File: src/rtl/text_console_writer_if.sv
// Byte stream input plus text RAM port of the console writer.
// slave is the writer itself; master is the byte source / RAM side.
interface text_console_writer_if #(
    parameter int unsigned ADDR_W = 10
) ();
    logic [7:0]        char_in;
    logic              char_valid;
    logic              char_ready;
    logic [ADDR_W-1:0] ram_addr;
    logic              ram_we;
    logic [7:0]        ram_din;
    logic [7:0]        ram_dout;

    modport slave (
        input  char_in, char_valid, ram_dout,
        output char_ready, ram_addr, ram_we, ram_din
    );

    modport master (
        output char_in, char_valid, ram_dout,
        input  char_ready, ram_addr, ram_we, ram_din
    );
endinterface

File: src/rtl/text_console_writer.sv
// Console writer: turns a byte stream into text RAM writes, handling cursor,
// line wrap, control codes, one-row scroll-up and full-screen clear.
module text_console_writer #(
    parameter int unsigned COLS   = 40,
    parameter int unsigned ROWS   = 25,
    parameter int unsigned ADDR_W = 10,
    parameter logic [7:0]  FILL   = 8'h20
) (
    input  logic                 clk_i,
    input  logic                 resetn_i,
    text_console_writer_if.slave bus,
    output logic [5:0]           cursor_col_o,
    output logic [4:0]           cursor_row_o,
    output logic                 busy_o
);
    localparam logic [ADDR_W-1:0] LastAddr    = ADDR_W'(ROWS * COLS - 1);
    localparam logic [ADDR_W-1:0] LastRowBase = ADDR_W'((ROWS - 1) * COLS);
    localparam logic [ADDR_W-1:0] ColsA       = ADDR_W'(COLS);
    localparam logic [5:0]        LastCol     = 6'(COLS - 1);
    localparam logic [4:0]        LastRow     = 5'(ROWS - 1);

    typedef enum logic [2:0] {
        StClearAll,
        StIdle,
        StWrite,
        StScrollRd,
        StScrollWr,
        StClearLine,
        StConsume
    } state_e;

    state_e            state_q, state_d;
    logic [ADDR_W-1:0] ptr_q, ptr_d;
    logic [5:0]        col_q, col_d;
    logic [4:0]        row_q, row_d;
    logic [7:0]        byte_q, byte_d;
    logic [ADDR_W-1:0] cur_addr;
    logic              is_bs;

    assign cur_addr = ADDR_W'(32'(row_q) * COLS + 32'(col_q));
    // A backspace reuses StWrite to blank the cell but must not advance the cursor.
    assign is_bs    = (byte_q == 8'h08);

    always_comb begin
        state_d        = state_q;
        ptr_d          = ptr_q;
        col_d          = col_q;
        row_d          = row_q;
        byte_d         = byte_q;
        bus.char_ready = 1'b0;
        bus.ram_we     = 1'b0;
        bus.ram_addr   = '0;
        bus.ram_din    = '0;

        unique case (state_q)
            StClearAll: begin
                // Gated by reset so the port stays quiet while reset is held.
                bus.ram_we   = resetn_i;
                bus.ram_din  = resetn_i ? FILL : 8'h00;
                bus.ram_addr = ptr_q;
                if (ptr_q == LastAddr) begin
                    ptr_d   = '0;
                    col_d   = '0;
                    row_d   = '0;
                    state_d = StIdle;
                end else begin
                    ptr_d = ptr_q + ADDR_W'(1);
                end
            end

            StIdle: begin
                bus.char_ready = 1'b1;
                if (bus.char_valid) begin
                    byte_d = bus.char_in;
                    if (bus.char_in >= 8'h20 && bus.char_in <= 8'h7E) begin
                        state_d = StWrite;
                    end else begin
                        case (bus.char_in)
                            8'h0D: begin
                                col_d   = '0;
                                state_d = StConsume;
                            end
                            8'h0A: begin
                                col_d = '0;
                                if (row_q != LastRow) begin
                                    row_d   = row_q + 5'd1;
                                    state_d = StConsume;
                                end else begin
                                    ptr_d   = ColsA;
                                    state_d = StScrollRd;
                                end
                            end
                            8'h08: begin
                                if (col_q != 6'd0) begin
                                    col_d   = col_q - 6'd1;
                                    state_d = StWrite;
                                end else begin
                                    state_d = StConsume;
                                end
                            end
                            8'h0C: begin
                                ptr_d   = '0;
                                state_d = StClearAll;
                            end
                            default: state_d = StConsume;
                        endcase
                    end
                end
            end

            StWrite: begin
                bus.ram_we   = 1'b1;
                bus.ram_addr = cur_addr;
                bus.ram_din  = is_bs ? FILL : byte_q;
                state_d      = StIdle;
                if (!is_bs) begin
                    if (col_q != LastCol) begin
                        col_d = col_q + 6'd1;
                    end else begin
                        col_d = '0;
                        if (row_q != LastRow) begin
                            row_d = row_q + 5'd1;
                        end else begin
                            ptr_d   = ColsA;
                            state_d = StScrollRd;
                        end
                    end
                end
            end

            StScrollRd: begin
                bus.ram_addr = ptr_q;
                state_d      = StScrollWr;
            end

            StScrollWr: begin
                // ram_dout holds the cell one row below the destination.
                bus.ram_we   = 1'b1;
                bus.ram_addr = ptr_q - ColsA;
                bus.ram_din  = bus.ram_dout;
                if (ptr_q == LastAddr) begin
                    ptr_d   = LastRowBase;
                    state_d = StClearLine;
                end else begin
                    ptr_d   = ptr_q + ADDR_W'(1);
                    state_d = StScrollRd;
                end
            end

            StClearLine: begin
                bus.ram_we   = 1'b1;
                bus.ram_addr = ptr_q;
                bus.ram_din  = FILL;
                if (ptr_q == LastAddr) begin
                    ptr_d   = '0;
                    state_d = StIdle;
                end else begin
                    ptr_d = ptr_q + ADDR_W'(1);
                end
            end

            StConsume: state_d = StIdle;

            default: state_d = StIdle;
        endcase
    end

    always_ff @(posedge clk_i or negedge resetn_i) begin
        if (!resetn_i) begin
            state_q <= StClearAll;
            ptr_q   <= '0;
            col_q   <= '0;
            row_q   <= '0;
            byte_q  <= '0;
        end else begin
            state_q <= state_d;
            ptr_q   <= ptr_d;
            col_q   <= col_d;
            row_q   <= row_d;
            byte_q  <= byte_d;
        end
    end

    assign cursor_col_o = col_q;
    assign cursor_row_o = row_q;
    assign busy_o       = (state_q != StIdle);
endmodule

File: src/flat_wrapper.sv
// flat-port wrapper written by rule: the top's interface ports become plain ports
module text_console_writer_flat 
#(
    parameter int unsigned COLS   = 40,
    parameter int unsigned ROWS   = 25,
    parameter int unsigned ADDR_W = 10,
    parameter logic [7:0]  FILL   = 8'h20
)
  (clk_i, resetn_i, cursor_col_o, cursor_row_o, busy_o, bus_char_in, bus_char_valid, bus_ram_dout, bus_char_ready, bus_ram_addr, bus_ram_we, bus_ram_din);
  text_console_writer_if #(.ADDR_W(ADDR_W)) bus_i ();
  input  logic clk_i;
  input  logic resetn_i;
  output logic [5:0] cursor_col_o;
  output logic [4:0] cursor_row_o;
  output logic busy_o;
  input wire logic [$bits(bus_i.char_in)-1:0] bus_char_in;
  input wire logic [$bits(bus_i.char_valid)-1:0] bus_char_valid;
  input wire logic [$bits(bus_i.ram_dout)-1:0] bus_ram_dout;
  output wire logic [$bits(bus_i.char_ready)-1:0] bus_char_ready;
  output wire logic [$bits(bus_i.ram_addr)-1:0] bus_ram_addr;
  output wire logic [$bits(bus_i.ram_we)-1:0] bus_ram_we;
  output wire logic [$bits(bus_i.ram_din)-1:0] bus_ram_din;
  assign bus_i.char_in = bus_char_in;
  assign bus_i.char_valid = bus_char_valid;
  assign bus_i.ram_dout = bus_ram_dout;
  assign bus_char_ready = bus_i.char_ready;
  assign bus_ram_addr = bus_i.ram_addr;
  assign bus_ram_we = bus_i.ram_we;
  assign bus_ram_din = bus_i.ram_din;
  text_console_writer #(.COLS(COLS), .ROWS(ROWS), .ADDR_W(ADDR_W), .FILL(FILL)) u_core (.clk_i(clk_i), .resetn_i(resetn_i), .bus(bus_i), .cursor_col_o(cursor_col_o), .cursor_row_o(cursor_row_o), .busy_o(busy_o));
endmodule
File: config.mk
export PLATFORM = ihp-sg13g2
export DESIGN_NAME = text_console_writer_flat
export DESIGN_NICKNAME = d
export VERILOG_FILES = /design/src/rtl/text_console_writer_if.sv /design/src/rtl/text_console_writer.sv /design/src/flat_wrapper.sv
export SDC_FILE = /design/constraint.sdc
export NUM_CORES = 1
export LEC_CHECK = 0
export BUFFER_PORTS_ARGS = -buffer_cell sg13g2_buf_4
export CAP_MARGIN = 20
export CELL_PAD_IN_SITES_DETAIL_PLACEMENT = 2
export CELL_PAD_IN_SITES_GLOBAL_PLACEMENT = 2
export CORE_MARGIN = 20
export CORE_UTILIZATION = 33
export CTS_CLUSTER_DIAMETER = 60
export DETAILED_ROUTE_END_ITERATION = 12
export GPL_TIMING_DRIVEN = 0
export PLACE_DENSITY = 0.79
export SYNTH_ARGS = -nofsm -noshare
export SYNTH_HDL_FRONTEND = slang
export SYNTH_SLANG_ARGS = --single-unit
export TNS_END_PERCENT = 50
File: constraint.sdc
create_clock -name clk_i -period 1.39 [get_ports clk_i]
set_input_delay 0.139 -clock clk_i [delete_from_list [all_inputs] [get_ports clk_i]]
set_output_delay 0.139 -clock clk_i [all_outputs]
set_load 0.01 [all_outputs]
==> results.cfg, run 1 <==
[cells_and_area]
nFillCells = 1137
finalNetCount = 688
syn_to_final_growth_pct = 46.44
fin_cells = 667
layout_common_cells = 100 x buf_1, 65 x buf_4, 63 x o21ai_1, 42 x nand2_1, 41 x buf_8
drive_gt1_share_pct = 30.43
post-route-util_pct = 50.79
final_common_cell = buf_1
num_antenna_cells = 0

[critical_path]
start_kind = flip-flop
critPathMaxFanout = 3
worstPathRequired_ns = 1.25
slowest_delay_ns = 0.19
cp_cell_sequence = buf_8 -> o21ai_1 -> buf_2 -> buf_2 -> nand3_1 -> xnor2_1 -> a22oi_1 -> o21ai_1 -> nand2b_1 -> buf_4
crit_family = compound AO/OA/AOI/OAI gates
critical_path_arrival_ns = 1.59
crit_slowest_cell = dfrbpq_2
crit_type = reg -> out
path_buf_inv = 4
crit_path_end_kind = primary output

[timing]
skew_ns = 0.01001
rsz0062_at_grt = yes
slew_headroom_pct = 86.99
timing.final.hold_violations = 0
worstMarginPinSlew_ns = 0.3263
clock.fmax_ghz = 0.5783
setup_ws_ns = -0.3391
min_period_ns = 1.729
finalMaxSlewViolations = 0
finalSetupViolCount = 41
period_share_pct = 124.4
fanout_violations = 0

[placement]
io_buffer_count = 48
pre_cts_slack_ns = -0.4839
gp_congestion = 0.5129
dp_cells = 565
dp_hpwl_um = 15460

[logic_synthesis]
netlist_area_um2 = 5969
netlist_instances = 481
yosys.area_share.simple_pct = 33.62
synth_comb_area_leader = simple AND/OR/NAND/NOR gates
synth_area_leaders = dfrbpq_1 26%, o21ai_1 9.6%, nand2_1 6.2%
synth_compound_area_share_pct = 22.12
synthXorXnorAreaFrac_pct = 3.648
syn-num-nets = 500
synth_top_flop_cell = dfrbpq_1
ys_warn_count = 1
syn_area_per_cell_um2 = 12.41
yosys.area.top_type_share_pct = 26.27
seq_area_frac_synth_pct = 26.27
ys_types = 37
synth-seq-cells = 32
synth_top_area_cell = dfrbpq_1
synth.area.mux_share_pct = 0.9120

[grt]
grt_antenna_before_repair = 0
grt_max_degree = 9
track_usage_pct = 10.24
grt_pass1_wl_um = 35410
grt_pass1_vias = 4564
grt_overflow = 0

[clock_network]
postCtsHoldBufs = 0
cts_tree = built
h-tree-depth = 3
ctsRootBufferMaster = buf_4
clkSlewWorstSetupHoldPaths_ns = 0.04
cts_sinks = 32
cts_buffers = 9
clock_latency_ns = 0.25
clockBufferDepth = 2

[pwr]
p_per_area_nw_per_um2 = 995.4
power_w = 0.008702
ir_drop_v = 0.01756
leakage_nw = 590.3

[floorplanning]
die_w_um = 174.5
coreArea_um2 = 17210
floorplan.initialDensity_pct = 34.68
die_y_um = 174.5
rows = 34
dieArea_um2 = 30450
ioPinCount = 51
num_tap_cells = 0

[route]
finalWirelength_um = 26740
drt-metal2-wl_um = 14070
drtAntennaViolNets = 0
vias = 4772
wl_metal3_um = 10940
wl_per_cell_um = 40.09
drc = 0
viasPerCell = 7.154
drt_iter0_drc = 424
wl_metal4_um = 1709
dr.pass1.iters = 5

[run_status]
violations = negative setup slack
status = finished, violations left

[hold_path]
hold_path_class = in -> reg

[flow_run]
maxCapViolations = 0
logic make-up after synthesis:
kind of cell | after synthesis
multiplexers | 3
buffers and inverters | 79
flip-flops | 32
AND/OR/NAND/NOR | 218
XOR/XNOR | 15
AO/OA/AOI/OAI | 134
per-layer routing:
metal	share of wire, %	up-vias	track usage (%)
Metal1	-	2084	-
Metal2	53	2464	26.57
Metal3	41	222	15.48
Metal4	6.4	2	0.2507
Metal5	0.064	-	0
flip-flops by register name, indices dropped and copies added, names as in the netlist:
register and cells:
u_core.ptr_q 10, u_core.state_q 3, u_core.cursor_col_o 6, u_core.byte_q 8, u_core.cursor_row_o 5
cell usage after synthesis, types with 2 or more instances:
cell type and instances:
or4_1 3, buf_8 7, and4_1 6, buf_4 9
dfrbpq_1 32, or2_1 5, a22oi_1 24, buf_16 2
nand2_1 51, nor2_2 3, inv_1 27, a21oi_1 33
mux2_1 3, nand3_1 33, nor2b_1 7, xnor2_1 12
nand3b_1 5, a21o_1 8, or3_1 2, nand4_1 18
a221oi_1 5, xor2_1 3, nand2b_1 8, and3_1 6
buf_2 12, nor3_1 8, nor4_1 6, o21ai_1 63
nor4_2 3, buf_1 21, and2_1 11, nor2_1 40
stage by stage:
| step | hold slack, ns | instance area, um2 | TNS (ns) |
|---|---|---|---|
| final | 0.1195 | 8742 | -4.614 |
| after global routing | 0.08722 | 8742 | -7.737 |
| after CTS | 0.1081 | 8283 | -1.845 |
| after detailed placement | 0.3016 | 6927 | -13.03 |
| after global placement | 0.2953 | 6666 | -3.025 |
| after floorplan | 0.2360 | 5969 | 0 |
repair_timing:
item | CTS | global route
setup buffers | 76 | 41
gates cloned | 0 | 0
resized for setup | 146 | 49
setup endpoints to repair | 52 | 45
pin swaps | 62 | 47
report_power, final:
group	switching, W	internal [W]	total (W)
Combinational	0.00324	0.00291	0.00615
Clock	0.000274	0.000237	0.000511
Sequential	0.000242	0.00180	0.00204
Total	0.00375	0.00495	0.00870
path summary, 6_finish.rpt:
check | cells past startpoint | startpoint | endpoint | slack, ns
worst min register to register | 2 | u_core.byte_q[6]$_DFFE_PN0P_ | u_core.byte_q[6]$_DFFE_PN0P_ | 0.32
min in group asynchronous | 2 | resetn_i | u_core.state_q[1]$_DFFE_PN0P_ | 0.31
worst min-delay path | 2 | bus_char_in[4] | u_core.byte_q[4]$_DFFE_PN0P_ | 0.12
worst max-delay path | 10 | u_core.ptr_q[3]$_DFFE_PN0P_ | bus_ram_addr[9] | -0.34
worst max register to register | 10 | u_core.state_q[0]$_DFFE_PN0P_ | u_core.cursor_row_o[2]$_DFFE_PN0P_ | -0.23
max in group asynchronous | 3 | resetn_i | u_core.ptr_q[2]$_DFFE_PN0P_ | 0.69
area by class of cell:
cell class,instances,area (um2),share of cell area [%]
sequential,32,1600,18.31
buffer,35,613.3,7.015
inverter,28,172.4,1.972
clock buffer,9,130.6,1.494
timing repair buffer,193,2464,28.19
multi-input combinational,370,3761,43.03
worst register-to-register path, delay by kind of cell (launching register included):
kind | cells | stage delay, ns
compound gates | 3 | 0.45
flops | 1 | 0.21
simple gates | 2 | 0.31
buf+inv | 5 | 0.51
No activity file was read; power rests on OpenSTA's default activity.
==> inputs of run 2 (changes only) <==
==> constraint.sdc (replaced) <==
create_clock -name clk_i -period 1.39 [get_ports clk_i]
set_input_delay 0.278 -clock clk_i [delete_from_list [all_inputs] [get_ports clk_i]]
set_output_delay 0.278 -clock clk_i [all_outputs]
set_load 0.01 [all_outputs]
==> run 2 against run 1 <==
  * The run still ends with negative setup slack unresolved
  * Total power grew 3.2%
  * Setup slack lost 0.085 ns
  * Utilization grew 1.2 points
  * Largest power group unchanged
  * Via count shrank 1.2%
==> results.cfg, run 2 (synthesis results as in run 1) <==
[run_status]
status = finished, violations left
violations = negative setup slack

[critical_path]
r2r_start = u_core.ptr_q[3]$_DFFE_PN0P_
critical_path_arrival_ns = 1.54
reg2reg_slack_ns = -0.42
worstPathRequired_ns = 1.11
reg2reg_depth = 12
start_kind = flip-flop
critPathMaxFanout = 2
crit_path_end_kind = primary output
crit_type = reg -> out
r2r_end = u_core.cursor_row_o[4]$_DFFE_PN0P_

[pwr]
ir_drop_v = 0.01335
p_per_area_nw_per_um2 = 1003
leakage_nw = 589.7

[route]
finalWirelength_um = 26830
drtAntennaViolNets = 0
dr.pass1.iters = 5
drc = 0
viasPerCell = 7.230
drt_iter0_drc = 424
wl_per_cell_um = 41.15
vias = 4714

[clock_network]
clock_latency_ns = 0.24
clkSlewWorstSetupHoldPaths_ns = 0.05
cts_tree = built
h-tree-depth = 3
postCtsHoldBufs = 0
clockBufferDepth = 2
cts_buffers = 9
ctsRootBufferMaster = buf_4
cts_sinks = 32

[cells_and_area]
largest_register_ffs = 10
num_antenna_cells = 0
final_common_cell = buf_1
layout_common_cells = 82 x buf_1, 64 x buf_4, 63 x o21ai_1, 47 x buf_8, 39 x nand2_1
syn_to_final_growth_pct = 49.97
top_register = u_core.ptr_q
finalInstanceArea_um2 = 8952
drive_gt1_share_pct = 32.21
finalNetCount = 673

[floorplanning]
die_y_um = 174.5
num_tap_cells = 0
die_w_um = 174.5
rows = 34
dieArea_um2 = 30450
coreArea_um2 = 17210
floorplan.initialDensity_pct = 34.68
ioPinCount = 51

[hold_path]
min_from = bus_char_in[3]
hold_end = u_core.byte_q[3]$_DFFE_PN0P_
hold_path_depth = 3
hold_path_class = in -> reg

[timing]
finalMaxSlewViolations = 0
setup_ws_ns = -0.4245
finalSetupViolCount = 41
rsz0062_at_grt = yes
fin_setup_tns_ns = -7.989
slew_headroom_pct = 87.33
timing.final.hold_violations = 0
clock.fmax_ghz = 0.5511
fanout_violations = 0
worstMarginPinSlew_ns = 0.3176
period_share_pct = 130.5
skew_ns = 0.01347
min_period_ns = 1.815

[flow_run]
maxCapViolations = 0

[placement]
gp_congestion = 0.5129
dp_hpwl_um = 15460
dpl-instance-area_um2 = 6927
io_buffer_count = 48

[grt]
grt_overflow = 0
grt_pass1_vias = 4531
track_usage_pct = 10.22
grt_pass1_wl_um = 35120
grt_max_degree = 9
grt_antenna_before_repair = 0
## run 2: power breakdown
group / internal, W / switching [W] / total [W]
registers: 0.00180 / 0.000254 / 0.00206
logic: 0.00315 / 0.00325 / 0.00640
clock network: 0.000238 / 0.000283 / 0.000521
## run 2: metal layers
layer / vias to the layer above / part of all wire [%] / wire, um / track usage, %
Metal1: 2058 / - / - / -
Metal2: 2356 / 51 / 13790 / 26.75
Metal3: 293 / 40 / 10650 / 15.13
Metal4: 7 / 8.6 / 2315 / 0.4276
Metal5: - / 0.27 / 72 / 0
## run 2: repair_timing
item	in CTS	in global routing
gates resized for setup	163	65
gates cloned	0	0
pin swaps	63	54
setup buffers	63	36
setup endpoints to repair	53	48
hold endpoints to repair	0	0
## run 2: final cells by class
cell class                 count  area (um2)
fill                        1108        8259
multi-input combinational    370        3778
timing repair buffer         176        2495
sequential                    32        1602
buffer                        37       742.1
inverter                      28       205.0
clock buffer                   9       130.6
## run 2: how the worst max path moves through the flow
stage	startpoint	slack [ns]	cells past startpoint	end
2_1_floorplan	u_core.ptr_q[5]$_DFFE_PN0P_	0.0006	10	u_core.cursor_row_o[4]$_DFFE_PN0P_
3_3_place_gp	bus_char_in[6]	-0.39	8	u_core.cursor_col_o[1]$_DFFE_PN0P_
3_5_place_dp	bus_char_in[6]	-0.50	9	u_core.cursor_col_o[5]$_DFFE_PN0P_
4_1_cts	u_core.ptr_q[3]$_DFFE_PN0P_	-0.30	10	bus_ram_addr[9]
5_1_grt	u_core.ptr_q[4]$_DFFE_PN0P_	-0.54	10	bus_ram_addr[9]
6_report	u_core.ptr_q[3]$_DFFE_PN0P_	-0.42	8	bus_ram_addr[8]
## run 2: per-stage QoR
stage	worst slack (ns)	std cells	total power, W	util (%)	hold WS (ns)
5_1_grt	-0.5363	652	0.009409	52.01	0.2461
3_5_place_dp	-0.5009	565	0.005989	40.25	0.3016
4_1_cts	-0.3033	627	0.007868	48.78	0.2549
6_report	-0.4245	652	0.008977	52.01	0.2653
3_3_place_gp	-0.3851	529	0.005694	38.73	0.2953
2_1_floorplan	0.0005821	481	0.004386	-	0.2707
## run 2: critical path, stage by stage (launching register included)
cell and delay [ns]:
dfrbpq_2 0.20, buf_8 0.08, o21ai_1 0.18, buf_2 0.14
nand2_2 0.07, xnor2_1 0.11, o21ai_1 0.22, nand4_1 0.19
buf_4 0.12
==> inputs of run 3 (changes only) <==
ABC_AREA = 1   (was unset)
CORE_UTILIZATION = 31   (was 33)
==> run 3 against run 2 <==
  * The run still ends with negative setup slack unresolved
  * Sequential share of layout area is 5.1 points higher
  * Critical endpoint is now bus_ram_addr[9]
  * Via count fell by 26%
  * Clock skew shrank 0.0056 ns
  * Non-clock buffer count decreased by 49
  * Cell area down 22%
  * Clock-buffer cell count unchanged
  * Flip-flop and latch count did not move
  * Combinational power fell by 43%
==> results.cfg, run 3 <==
[floorplanning]
num_tap_cells = 0
die_y_um = 163.9
dieArea_um2 = 26870
coreArea_um2 = 14920
die_w_um = 163.9
ioPinCount = 51
floorplan.initialDensity_pct = 31.91
rows = 32

[logic_synthesis]
synth_top_area_cell = dfrbpq_1
synth-seq-cells = 32
syn_area_per_cell_um2 = 11.56
synth_area_leaders = dfrbpq_1 33%, nand2_1 17%, o21ai_1 7.6%
synth_top_flop_cell = dfrbpq_1
yosysMostFrequentCell = nand2_1
yosys.area.top_type_share_pct = 32.93
ys_top_cells_by_count = 112 x nand2_1, 52 x inv_1, 40 x o21ai_1
netlist_instances = 412
netlist_area_um2 = 4761
ys_warn_count = 1
ys_types = 27
syn-num-nets = 431
seq_area_frac_synth_pct = 32.93

[clock_network]
cts_sinks = 32
h-tree-depth = 3
clkSlewWorstSetupHoldPaths_ns = 0.04
ctsRootBufferMaster = buf_4
cts_tree = built
clock_latency_ns = 0.23
clockBufferDepth = 2
cts_buffers = 9

[timing]
finalSetupViolCount = 27
slew_headroom_pct = 88.83
clock.fmax_ghz = 0.6248
timing.final.hold_violations = 0
rsz0062_at_grt = yes
fin_setup_tns_ns = -3.139
worstMarginPinSlew_ns = 0.2801
finalMaxSlewViolations = 0
period_share_pct = 115.1
skew_ns = 0.007835
fanout_violations = 0
min_period_ns = 1.600
setup_ws_ns = -0.2105
hold_ws_ns = 0.2544

[cells_and_area]
syn_to_final_growth_pct = 46.15
largest_register_ffs = 10
drive_gt1_share_pct = 32.70
top_register = u_core.ptr_q
nFillCells = 1043
num_antenna_cells = 0
layout.area.seq_um2 = 1598
multiInputGateArea_um2 = 3017
final_common_cell = nand2_1
finalNetCount = 599
layout_common_cells = 87 x nand2_1, 86 x buf_1, 60 x buf_4, 40 x o21ai_1, 38 x inv_1

[critical_path]
crit_slowest_cell = dfrbpq_2
critical_path_arrival_ns = 1.32
worstPathRequired_ns = 1.11
crit_type = reg -> out
slowest_delay_ns = 0.22
path_buf_inv = 3
critPathMaxFanout = 4
path_common_cell = nand3_1
start_kind = flip-flop
crit_family = simple AND/OR/NAND/NOR gates
crit_path_end_kind = primary output
cp_cell_sequence = buf_1 -> nor2_2 -> nand2_2 -> nand3_1 -> buf_2 -> nor3_2 -> nand3_1 -> nand3_1 -> nand2_1 -> buf_4

[grt]
grt_max_degree = 9
track_usage_pct = 7.847
grt_pass1_vias = 3378
grt_overflow = 0
grt_antenna_before_repair = 0
grt_pass1_wl_um = 23710

[pwr]
power.clock.fraction_pct = 7.9
p_per_area_nw_per_um2 = 875.8
switchingPower_w = 0.002519
p_int_w = 0.003575
leakage_nw = 530.3
sw_frac_of_total_pct = 41.33
combPwrFrac_pct = 59.8
ir_drop_v = 0.01743
seq_power_share_pct = 32.3

[placement]
io_buffer_count = 50
dp_hpwl_um = 11090
gp_congestion = 0.5077

[route]
drc = 0
finalWirelength_um = 17230
wl_per_cell_um = 29.82
dr.pass1.iters = 4
drt_iter0_drc = 161
drtAntennaViolNets = 0
vias = 3476
viasPerCell = 6.014

[flow_run]
maxCapViolations = 0

[run_status]
status = finished, violations left
violations = negative setup slack

[hold_path]
hold_path_class = in -> reg
## run 3: final timing paths
path                                                            to  depth (start not counted)  slack [ns]                           from
worst max register to register         u_core.ptr_q[1]$_DFFE_PN0P_                         13       -0.08  u_core.state_q[2]$_DFFE_PN0P_
worst max-delay path                               bus_ram_addr[9]                         10       -0.21  u_core.state_q[2]$_DFFE_PN0P_
max in group asynchronous             u_core.byte_q[5]$_DFFE_PN0P_                          3        0.59                       resetn_i
min in group asynchronous       u_core.cursor_row_o[1]$_DFFE_PN0P_                          2        0.45                       resetn_i
worst min register to register         u_core.ptr_q[9]$_DFFE_PN0P_                          2        0.31    u_core.ptr_q[9]$_DFFE_PN0P_
worst min-delay path                  u_core.byte_q[5]$_DFFE_PN0P_                          2        0.25                 bus_char_in[5]
## run 3: per-stage QoR
stage | cell area (um2) | util [%] | cells | total power [W] | setup slack, ns
4_1_cts | 6399 | 42.89 | 532 | 0.005499 | -0.1974
3_5_place_dp | 5581 | 37.40 | 475 | 0.004514 | -0.3275
2_1_floorplan | 4761 | - | 412 | 0.003398 | 0.1076
5_1_grt | 6958 | 46.63 | 578 | 0.006492 | -0.3547
3_3_place_gp | 5487 | 36.77 | 462 | 0.004344 | -0.2253
6_report | 6958 | 46.63 | 578 | 0.006094 | -0.2105
## run 3: power by group through the flow
stage	combinational, W	sequential, W	clock (W)
after global routing	0.00396	0.00199	0.000538
after detailed placement	0.00259	0.00193	0
after global placement	0.00243	0.00192	0
final	0.00364	0.00197	0.000482
after floorplan	0.00153	0.00187	0
after CTS	0.00306	0.00194	0.000490
## run 3: worst reg2reg max path: cells and delay by family (launching register included)
family,cells,stage delay (ns)
and+or+nand+nor,6,0.53
AOI/OAI and AO/OA,2,0.14
DFF,1,0.22
buffers and inverters,5,0.46
## run 3: kinds of logic after synthesis
family | synth area share (%)
simple gates | 38.91
compound gates | 14.63
buf+inv | 7.660
flops | 32.93
xor+xnor | 5.488
mux | 0.3811
## run 3: layout make-up
class,count,share of cell area (%)
clock buffer,9,1.877
inverter,55,5.111
multi-input combinational,318,43.36
sequential,32,22.97
timing repair buffer,158,25.19
buffer,6,1.486
## run 3: routing by layer
metal | routed length [um] | share of wire [%] | up-vias | GRT usage (%)
Metal3 | 6773 | 39 | 80 | 11.23
Metal5 | 6 | 0.035 | - | 0
Metal4 | 624 | 3.6 | 2 | 0
Metal2 | 9829 | 57 | 1706 | 21.38
Metal1 | - | - | 1688 | -
## run 3: what timing repair did
action	4_1_cts	5_1_grt
resized for setup	80	51
hold buffers	0	0
pin swaps	25	36
endpoints found under the hold margin	0	0
endpoints found under the setup margin	39	41
setup buffers	52	54
gates cloned	0	0
